==> src/rtl/fetch_queue.sv <==
// -----------------------------------------------------------------------------
// fetch_queue
//   Instruction-fetch stage. It holds the PC register and drives the
//   instruction-memory address. A DEPTH-entry queue of {npc, instr} pairs sits
//   in front of decode. Decode pops the head through a valid/ready handshake.
//   A taken branch or jump (pcsrc) reloads the PC and flushes the queue.
//
// Ports
//   clk            in   clock; all state changes on the rising edge
//   reset          in   asynchronous, active-low reset
//   pcsrc          in   redirect request; highest priority
//   branch_target  in   redirect address; bits [1:0] are forced to zero
//   imem_addr      out  instruction-memory address (always equal to pc_out)
//   imem_rdata     in   combinational instruction read at imem_addr
//   pc_out         out  current fetch PC
//   ifid_valid     out  queue head holds an entry that decode may take
//   ifid_ready     in   decode accepts the head this cycle
//   ifid_instr     out  instruction at the queue head
//   ifid_npc       out  PC+PC_STEP of the head instruction
//   q_count        out  queue occupancy, 0..DEPTH
// -----------------------------------------------------------------------------
module fetch_queue #(
  parameter int                 ADDR_W   = 32,
  parameter int                 DATA_W   = 32,
  parameter int                 DEPTH    = 4,
  parameter logic [ADDR_W-1:0]  RESET_PC = '0,
  parameter int                 PC_STEP  = 4
) (
  input  logic                     clk,
  input  logic                     reset,
  input  logic                     pcsrc,
  input  logic [ADDR_W-1:0]        branch_target,
  output logic [ADDR_W-1:0]        imem_addr,
  input  logic [DATA_W-1:0]        imem_rdata,
  output logic [ADDR_W-1:0]        pc_out,
  output logic                     ifid_valid,
  input  logic                     ifid_ready,
  output logic [DATA_W-1:0]        ifid_instr,
  output logic [ADDR_W-1:0]        ifid_npc,
  output logic [$clog2(DEPTH):0]   q_count
);

  localparam int PTR_W = $clog2(DEPTH);
  localparam int CNT_W = PTR_W + 1;

  typedef struct packed {
    logic [ADDR_W-1:0] npc;
    logic [DATA_W-1:0] instr;
  } entry_t;

  entry_t            storage [DEPTH];
  logic [PTR_W-1:0]  rd_ptr;
  logic [PTR_W-1:0]  wr_ptr;
  logic [ADDR_W-1:0] pc;
  logic [CNT_W-1:0]  count;
  logic [ADDR_W-1:0] pc_next_seq;
  logic              full;
  logic              pop;
  logic              push;

  // The low two target bits only matter for alignment and are dropped.
  logic unused_target_lsbs;
  assign unused_target_lsbs = ^branch_target[1:0];

  assign pc_next_seq = pc + ADDR_W'(PC_STEP);
  assign full        = (count == CNT_W'(DEPTH));

  // No entry is offered during a redirect cycle. Its contents belong to the
  // path that is being abandoned.
  assign ifid_valid = (count != '0) && !pcsrc;
  assign pop        = ifid_valid && ifid_ready;
  // A full queue can still take a new entry when the head leaves in the same
  // cycle. This is what gives one instruction per cycle at full throughput.
  assign push       = !pcsrc && (!full || pop);

  assign pc_out     = pc;
  assign imem_addr  = pc;
  assign q_count    = count;
  assign ifid_instr = storage[rd_ptr].instr;
  assign ifid_npc   = storage[rd_ptr].npc;

  // NOTE: sequential state uses non-blocking assignments, so every register
  // samples the pre-edge values of the others regardless of statement order.
  always_ff @(posedge clk or negedge reset) begin
    if (!reset) begin
      pc     <= RESET_PC;
      count  <= '0;
      rd_ptr <= '0;
      wr_ptr <= '0;
    end else if (pcsrc) begin
      pc     <= {branch_target[ADDR_W-1:2], 2'b00};
      count  <= '0;
      rd_ptr <= '0;
      wr_ptr <= '0;
    end else begin
      if (push) begin
        pc     <= pc_next_seq;
        wr_ptr <= wr_ptr + PTR_W'(1);
      end
      if (pop) begin
        rd_ptr <= rd_ptr + PTR_W'(1);
      end
      case ({push, pop})
        2'b10:   count <= count + CNT_W'(1);
        2'b01:   count <= count - CNT_W'(1);
        default: count <= count;
      endcase
    end
  end

  // NOTE: the storage array is reset on purpose. The head outputs are read
  // straight from storage, so they must show zero while in reset instead of
  // stale data. This gives up the option of a reset-less RAM macro.
  always_ff @(posedge clk or negedge reset) begin
    if (!reset) begin
      for (int i = 0; i < DEPTH; i++) begin
        storage[i] <= '0;
      end
    end else if (push) begin
      storage[wr_ptr] <= '{npc: pc_next_seq, instr: imem_rdata};
    end
  end

endmodule

==> config.mk <==
export PLATFORM = asap7
export DESIGN_NAME = fetch_queue
export DESIGN_NICKNAME = d
export VERILOG_FILES = /design/src/rtl/fetch_queue.sv
export SDC_FILE = /design/constraint.sdc
export NUM_CORES = 1
export LEC_CHECK = 0
export ABC_AREA = 1
export BUFFER_PORTS_ARGS = -buffer_cell BUFx2_ASAP7_75t_R
export CORE_UTILIZATION = 55
export CORNER = TC
export CTS_CLUSTER_DIAMETER = 30
export DETAILED_ROUTE_END_ITERATION = 10
export GPL_ROUTABILITY_DRIVEN = 1
export HOLD_SLACK_MARGIN = 2.0
export PLACE_DENSITY = 0.73
export SYNTH_ARGS = -nofsm -noshare
export SYNTH_HDL_FRONTEND = slang
export SYNTH_SLANG_ARGS = --single-unit
==> constraint.sdc <==
# times in ps, capacitances in fF
create_clock -name clk -period 680 [get_ports clk]
set_input_delay 136 -clock clk [delete_from_list [all_inputs] [get_ports clk]]
set_output_delay 136 -clock clk [all_outputs]
set_load 0.5 [all_outputs]
==> summary.txt, run 1 <==
Crit path launch type: flip-flop
Sequential area share after synthesis: 47.31%
Htree depth: 2
Clock power frac: 20.4%
Power share of the combinational group: 36.6%
Mapped Area: 228.4 µm²
Postcts setup bufs: 0
Status: finished clean
Post-DP HPWL: 3.166 mm
Fin. max-slew vios: 0
Clk sinks: 285
Starting Density: 55.54%
Yosys cell types: 32
Routed len/inst: 2.260 µm
Largest net degree at the start of global routing: 108
Worst r2r dst: storage[88]
Setup TNS: 0 ps
Period utilization: 78.63%
Internal: 1385 µW
Leak pwr: 0.1635 µW
CP Capture Type: output port
Root Buffer: BUFx4
Setup ws final: 145.3 ps
Clock buffer depth: 3
Total track usage: 11.76%
Worst reg2reg path startpoint: wr_ptr[1]
Setup violators final: 0
Worst reg-to-reg setup slack: 248 ps
CP required: 544 ps
Via-to-Cell Ratio: 7.315
Sw frac: 33.53%
DIE AREA: 500.7 µm²
FP Rows: 75
WP data arrival: 399 ps
Crit-path cells: INVx4 -> BUFx10 -> AO21x1 -> AO21x1 -> OA21x2 -> BUFx2
Post-CTS resize count: 0
Kind of cell adding the most delay to the critical path: buffers and inverters
DR vias: 15,840
Final nets: 2,059
R2R cell count: 6
Ratio of cells with drive above 1 in the final layout: 17.87%
# diodes: 0
Sequential share of power: 43.0%
Worst slew pin tran: 270.4 ps
CP Class: flip-flop to output port
Uppermost layer routed: M5
RSZ-0062 raised after global routing: false
Grt total ovfl: 0
Clk pin slew, worst setup/hold paths: 15 ps
Synth Area per Inst: 0.1432 µm²
Max VDD drop: 0.003030 V
Buffers & Inverters on Critical Path: 3
Worst-skew pair later-pin latency: 99 ps
Delay of the slowest cell on the worst path: 72 ps
Worst Skew: 7.232 ps
CP max FO: 53
Slowest CP cell: DFFASRHQNx1
Number of buffers created by CTS: 36
Drt drc: 0
Final core utilization: 63.08%
Post-Synthesis Cells: 1,595
Core Region: 411.2 µm²
CP most frequent cell: AO21x1
Hold_buf cts: 0
Die Span X: 22.38 µm
Yosys reg bits: 285
Port buffer count: 191
First-pass GRT wire length: 7.673 mm
DRT iter0 DRCs: 300
Hold WC Path Type: primary input to async pin
Routed wire length: 4.893 mm
WL M2: 1.727 mm
Final hold vios: 0
Max Freq: 1.870 GHz
Net load switching power: 698.7 µW
M4 wire length: 570 µm
Drt first pass iters: 3
Area Growth Syn to Fin: 13.58%
P per Cell Area: 8034 nW/µm²
YS warnings: 1
Fin crit period: 534.7 ps
CTS tree: done
M3 wire len: 2.475 mm
GPL Wtd Cong: 0.5491
Worst slew margin: 15.51%
Crit. Startpoint: rd_ptr[0]
Maxcap violations: 0
Vias in the first global route: 14,470
DIE HEIGHT: 22.38 µm
IO Count: 200
Final ANT Viol Nets: 0
Post-place setup slack: 225.7 ps
[cells in the final DEF (no fill, tap or decap), types with 3 or more instances in the layout]
cell and count:
NOR3x1 5, BUFx2 206, TIELOx1 6, NOR2x1 169, AND2x2 22, BUFx3 11
BUFx10 6, NOR2x2 4, AO21x1 385, AOI21x1 31, OR3x1 4, INVx2 5
INVx3 3, BUFx8 38, OAI21x1 167, BUFx6f 7, NAND3x1 4, DFFASRHQNx1 285
AO221x1 4, NAND2x1 190, AOI22x1 22, XOR2x2 19, NAND2x2 5, TIEHIx1 285
AND3x1 3, BUFx4 5, OA21x2 21, INVx1 93
[registers in the layout, indices dropped and copies added (netlist names)]
signal	cells
storage	248
imem_addr	30
q_count	3
rd_ptr	2
wr_ptr	2
[worst max-delay path by stage]
stage	cells past startpoint	end
after floorplan	6	ifid_npc[18]
after global placement	7	storage[26]
after detailed placement	7	storage[11]
after CTS	6	ifid_npc[11]
after global routing	6	ifid_npc[11]
final	6	ifid_npc[17]
[through the flow]
stage                     hold slack, ps  cells  instance area, µm²  power [µW]
after global routing               36.78   2165               259.4        2163
after CTS                          48.50   2165               259.4        2093
after floorplan                    53.88   1884               241.0        1502
after detailed placement           55.82   2103               250.2        1671
final                              38.62   2165               259.4        2084
after global placement             55.16   2103               250.2        1659
[layout make-up]
type	instances	area (µm²)
clock buffers	62	9.200
fillers	2271	151.8
inverters	103	4.753
multi-input cells	1062	103.6
flip-flops and latches	285	108.0
well taps	150	4.374
tie cells	291	12.73
repair buffers	212	16.62
[power by group through the flow]
stage	clock, µW	combinational (µW)	sequential (µW)
after floorplan	0	617	885
after CTS	430	768	895
final	425	763	895
after global routing	447	808	908
after detailed placement	0	765	906
after global placement	0	758	901
[metal layers]
metal,up-vias,global-route usage [%]
M5,0,2.088
M1,5744,-
M3,1033,24.58
M6,0,0
M2,8917,27.68
M4,142,3.235
M7,-,0
[synthesized netlist by cell type (all sizes together)]
| cell type | count | area (µm²) |
|---|---|---|
| AO31 | 2 | 0.4666 |
| BUF | 143 | 11.88 |
| OA21 | 21 | 2.143 |
| OR2 | 1 | 0.08748 |
| AND4 | 2 | 0.2041 |
| AOI21 | 31 | 3.616 |
| INV | 103 | 4.695 |
| AND3 | 3 | 0.2624 |
| AO21 | 385 | 33.68 |
| OR3 | 4 | 0.3499 |
| TIEHI | 1 | 0.04374 |
| XOR2 | 19 | 3.047 |
| DFFASRHQN | 285 | 108.0 |
| TIELO | 1 | 0.04374 |
| NOR3 | 5 | 0.8019 |
| NAND3 | 5 | 0.9331 |
| AO221 | 4 | 0.5832 |
| OAI21 | 167 | 19.48 |
| NAND2 | 195 | 17.35 |
| NOR2 | 173 | 15.37 |
| AND2 | 23 | 2.070 |
| AOI22 | 22 | 3.208 |
[worst register-to-register path: stages, from the launching register on]
cell	delay, ps
DFFASRHQNx1	111
NOR2x1	97
INVx1	40
NOR2x2	22
BUFx6f	52
NOR2x1	66
AO21x1	22
[cell families (layout without fill, tap and decap cells)]
family	count (synthesis)	in the layout	synth area share, %
AO/OA/AOI/OAI	632	632	27.67
XOR/XNOR	19	19	1.334
buffers and inverters	246	377	7.260
flip-flops	285	285	47.31
other	2	291	0.03831
AND/OR/NAND/NOR	411	411	16.39
No activity file was read; power rests on OpenSTA's default activity.
==> inputs of run 2 (changes only) <==
- ABC_AREA: 1 -> 0
- CORE_UTILIZATION: 55 -> 54
- PLACE_DENSITY: 0.73 -> 0.75
- clock period: 680 -> 460 ps (I/O delays scaled with it)
==> summary.txt, run 2 <==
Yosys cell types: 34
Net load switching power: 710.7 µW
Leading area contributor after synthesis: DFFASRHQNx1
YS warnings: 1
CP Capture Type: output port
DIE HEIGHT: 22.20 µm
Vias in the first global route: 14,180
Clk sinks: 285
Power share of the combinational group: 30.7%
Clock buffer depth: 3
# diodes: 0
Clock power frac: 25.4%
CP Class: flip-flop to output port
GPL Wtd Cong: 0.5483
Fillcell total: 2,223
Via-to-Cell Ratio: 7.175
Ratio of cells with drive above 1 in the final layout: 27.03%
P per Cell Area: 9128 nW/µm²
Cell with the most instances after synthesis: AO21x1
Routed wire length: 4.654 mm
Area Growth Syn to Fin: 15.45%
RSZ-0062 raised after global routing: false
WL M2: 1.673 mm
Fin crit period: 444.1 ps
Total track usage: 11.43%
Maxcap violations: 0
Synth Area per Inst: 0.1377 µm²
Routed len/inst: 2.136 µm
Sequential area share after synthesis: 49.05%
Largest net degree at the start of global routing: 107
Clk pin slew, worst setup/hold paths: 16 ps
Die Span X: 22.20 µm
Final ANT Viol Nets: 0
DRT iter0 DRCs: 467
Mapped Area: 220.3 µm²
FP Rows: 74
Hold WC Path Type: primary input to async pin
Internal: 1610 µW
Post-DP HPWL: 2.919 mm
CP max FO: 32
Root Buffer: BUFx4
DIE AREA: 492.7 µm²
Worst reg2reg path startpoint: imem_addr[2]
Dominant cells by area after synthesis: DFFASRHQNx1 49%, AO21x1 15%, NOR2x1 7.5%
Worst-skew pair later-pin latency: 95 ps
WP data arrival: 352 ps
DR vias: 15,630
Max VDD drop: 0.003553 V
Setup TNS: 0 ps
Number of buffers created by CTS: 36
Most used DFF post-synth: DFFASRHQNx1
Setup violators final: 0
First-pass GRT wire length: 7.311 mm
Leak pwr: 0.1711 µW
Worst Skew: 7.881 ps
Port buffer count: 191
Core Region: 402.4 µm²
Final hold vios: 0
Top cell type's share of synthesized area: 49.05%
Post-Synthesis Cells: 1,600
Sequential share of power: 43.9%
Largest register FFs: 248
M4 wire length: 613 µm
Yosys reg bits: 285
Most common cell after layout, fill and taps aside: AO21x1
R2R cell count: 5
Fin. max-slew vios: 0
Starting Density: 54.74%
Max Freq: 2.252 GHz
Commonest cells post-synth: 386 x AO21x1, 285 x DFFASRHQNx1, 189 x NOR2x1, 165 x INVx1, 142 x BUFx2
Placed Area: 244.9 µm²
IO Count: 200
CTS tree: done
Worst slew margin: 40.73%
CP required: 368 ps
Sw frac: 30.62%
Final instance area: 254.3 µm²
M3 wire len: 2.243 mm
Period utilization: 96.54%
Crit path to: ifid_instr[7]
Worst reg-to-reg setup slack: 91 ps
Status: finished clean
Crit path launch type: flip-flop
Worst slew pin tran: 189.7 ps
Drt drc: 0
Htree depth: 2
Crit. Startpoint: rd_ptr[0]
Top reg by flops: storage
Worst r2r dst: imem_addr[22]
Asr flop ratio synth: 100.0%
Grt total ovfl: 0
Most frequent cells in the layout: 386 x AO21x1, 285 x DFFASRHQNx1, 285 x TIEHIx1, 203 x BUFx2, 189 x NOR2x1
Drt first pass iters: 4
Final nets: 2,078
run 2: changes by cell type after synthesis, sizes merged, moves of 11 or more:
cell   previous run  this run
AOI21            31         4
AOI22            22         0
INV             103       165
NOR2            173       189
XNOR2             0        22
NAND2           195        74
OAI21           167         5
OA211             0        66
OR3               4        20
OR4               0        27
OR2               1        12
XOR2             19         1
AND3              3        16
AND2             23       135
run 2: per-layer routing:
| metal | GRT usage [%] | part of all wire (%) | vias to the layer above |
|---|---|---|---|
| M1 | - | - | 5750 |
| M2 | 27.78 | 36 | 8622 |
| M3 | 22.81 | 48 | 1119 |
| M4 | 3.496 | 13 | 141 |
| M5 | 2.207 | 2.6 | 2 |
| M6 | 0 | 0.021 | 0 |
| M7 | 0 | 0 | - |
run 2: final cells by class:
cell class / count / area, µm² / area share (%)
tap: 148 / 4.316 / 1.697
inverter: 165 / 7.232 / 2.844
tie: 291 / 12.73 / 5.005
timing repair buffer: 230 / 19.41 / 7.631
clock inverter: 3 / 0.2624 / 0.1032
sequential: 285 / 108.0 / 42.48
multi-input combinational: 1001 / 94.11 / 37.01
clock buffer: 56 / 8.209 / 3.228
run 2: cells by family after synthesis:
kind of cell,after synthesis,share of synthesized area [%]
AO/OA/AOI/OAI,501,21.83
XOR/XNOR,23,1.681
buffers and inverters,312,8.188
flip-flops,285,49.05
other,2,0.03971
AND/OR/NAND/NOR,477,19.21
run 2: worst min-delay path by stage:
stage,start,to,cells after the start
3_5_place_dp,storage[39],storage[39],2
4_1_cts,reset,imem_addr[5],1
3_3_place_gp,storage[39],storage[39],2
6_report,reset,imem_addr[5],2
2_1_floorplan,storage[36],storage[36],2
5_1_grt,reset,imem_addr[5],2
run 2: what timing repair did:
action	4_1_cts	5_1_grt
endpoints found under the setup margin	23	61
endpoints found under the hold margin	0	28
resized for setup	5	6
gates cloned	0	0
setup buffers	0	1
hold buffers	0	1
run 2: through the flow:
step	hold slack (ps)	setup slack, ps	cells	total power [µW]	util (%)
after detailed placement	69.50	86.03	2117	1737	60.85
after floorplan	67.66	120.7	1889	1585	-
after global placement	69.21	91.67	2117	1728	60.85
final	14.32	15.93	2179	2321	63.19
after CTS	3.528	0.3196	2176	2325	63.00
after global routing	6.010	0.4494	2179	2405	63.19
run 2: critical path: stages (launching register included):
cell,delay (ps)
DFFASRHQNx1,63
BUFx10,36
BUFx6f,40
NAND2x1,13
OA211x2,37
AO21x1,24
BUFx2,20
run 2: power groups by stage:
stage                     Sequential, µW  Combinational, µW  Clock [µW]
after floorplan                     1020                566           0
after global placement              1030                697           0
after detailed placement            1030                704           0
after CTS                           1020                710         595
after global routing                1030                754         622
final                               1020                712         589
==> inputs of run 3 (changes only) <==
- ABC_CLOCK_PERIOD_IN_PS: unset -> 460
- PLACE_DENSITY: 0.75 -> 0.89
==> summary.txt, run 3 (synthesis results as in run 2) <==
Status: finished clean
CTS tree: done
Placed Area: 244.5 µm²
# diodes: 0
Grt total ovfl: 0
Total power: 2404 µW
Max Freq: 2.206 GHz
Final ANT Viol Nets: 0
CP max FO: 56
Ratio of cells with drive above 1 in the final layout: 27.45%
Drt drc: 0
WL M2: 1.491 mm
Fin. max-slew vios: 0
Net load switching power: 732.2 µW
Final hold vios: 0
Final nets: 2,075
Clk sinks: 285
Sw frac: 30.46%
Worst slew margin: 40.88%
IO Count: 200
FF/Latch Area: 108.0 µm²
Root Buffer: BUFx4
Largest net degree at the start of global routing: 113
Maxcap violations: 0
CP required: 368 ps
DIE AREA: 492.7 µm²
Worst-skew pair later-pin latency: 100 ps
DRT iter0 DRCs: 546
Max VDD drop: 0.003264 V
Top reg by flops: storage
Fin crit period: 453.3 ps
Htree depth: 2
Most common cell after layout, fill and taps aside: AO21x1
Vias in the first global route: 14,900
FP Rows: 74
Drt first pass iters: 6
Core Region: 402.4 µm²
Period utilization: 98.53%
Routed len/inst: 2.160 µm
Sequential share of power: 42.6%
Placed Instances: 2,111
Fillcell total: 1,873
Area Growth Syn to Fin: 16.08%
Via-to-Cell Ratio: 7.348
Final instance area: 255.7 µm²
CP Class: flip-flop to output port
Routed wire length: 4.711 mm
Total track usage: 11.59%
Post-DP HPWL: 3.018 mm
Starting Density: 54.74%
Power share of the combinational group: 30.1%
Worst slew pin tran: 189.2 ps
Non-filler cells, final: 2,181
M3 wire len: 2.323 mm
Leak pwr: 0.1735 µW
Setup TNS: 0 ps
DR vias: 16,030
Port buffer count: 191
Hold WC Path Type: primary input to async pin
CP Capture Type: output port
M4 wire length: 784 µm
Die Span X: 22.20 µm
Crit path launch type: flip-flop
GPL Wtd Cong: 0.5573
DIE HEIGHT: 22.20 µm
Clk pin slew, worst setup/hold paths: 15 ps
WP data arrival: 361 ps
Number of buffers created by CTS: 36
First-pass GRT wire length: 7.462 mm
Footprint of the multi-input gates: 94.52 µm²
Worst Skew: 9.267 ps
Clock buffer depth: 3
Final core utilization: 63.54%
Internal: 1672 µW
Most frequent cells in the layout: 386 x AO21x1, 285 x DFFASRHQNx1, 285 x TIEHIx1, 201 x BUFx2, 189 x NOR2x1
P per Cell Area: 9402 nW/µm²
Largest register FFs: 248
Setup violators final: 0
Clock power frac: 27.3%
[run 3: per-stage QoR]
step	hold WS (ps)	setup slack, ps
finish	5.798	6.749
global route	2.740	-2.740
CTS	6.601	1.436
detailed placement	69.34	65.59
global placement	69.41	70.01
floorplan	67.66	120.7
[run 3: final cells by class]
type                       count  area share (%)
sequential                   285           42.25
timing repair buffer         227           7.469
multi-input combinational   1001           36.97
clock buffer                  61           3.718
clock inverter                 3         0.09693
tap                          148           1.688
tie                          291           4.978
inverter                     165           2.834
[run 3: per-layer routing]
layer / vias up / track usage, % / part of all wire, %
M1: 5747 / - / -
M2: 8724 / 27.59 / 32
M3: 1418 / 23.64 / 49
M4: 137 / 3.712 / 17
M5: 0 / 1.991 / 2.4
M6: 0 / 0 / 0
M7: - / 0 / 0
[run 3: power groups by stage]
stage	Sequential, µW	Clock (µW)	Combinational [µW]
after detailed placement	1040	0	705
after CTS	1020	657	712
final	1030	656	723
after floorplan	1020	0	566
after global routing	1040	682	761
after global placement	1030	0	692
[run 3: worst paths after layout]
path                                   to  slack, ps              start  cells after the start
min                          storage[208]          6              reset                      2
min in group clk            imem_addr[23]         10  branch_target[23]                      3
min reg2reg                   storage[10]         70        storage[10]                      2
max                        ifid_instr[19]          7          rd_ptr[0]                      5
max reg2reg                 imem_addr[22]         70       imem_addr[2]                      5
max in group asynchronous    storage[248]        281              reset                      3
[run 3: critical path: stages, from the launching register on]
cell	delay, ps
DFFASRHQNx1	67
BUFx3	28
BUFx24	27
OA211x2	54
AO21x1	24
BUFx2	21
[run 3: what timing repair did]
action                                  CTS  global route
endpoints found under the setup margin    0            60
hold buffers                              1             0
resized for setup                         0            13
setup buffers                             0             4
endpoints found under the hold margin     5             0
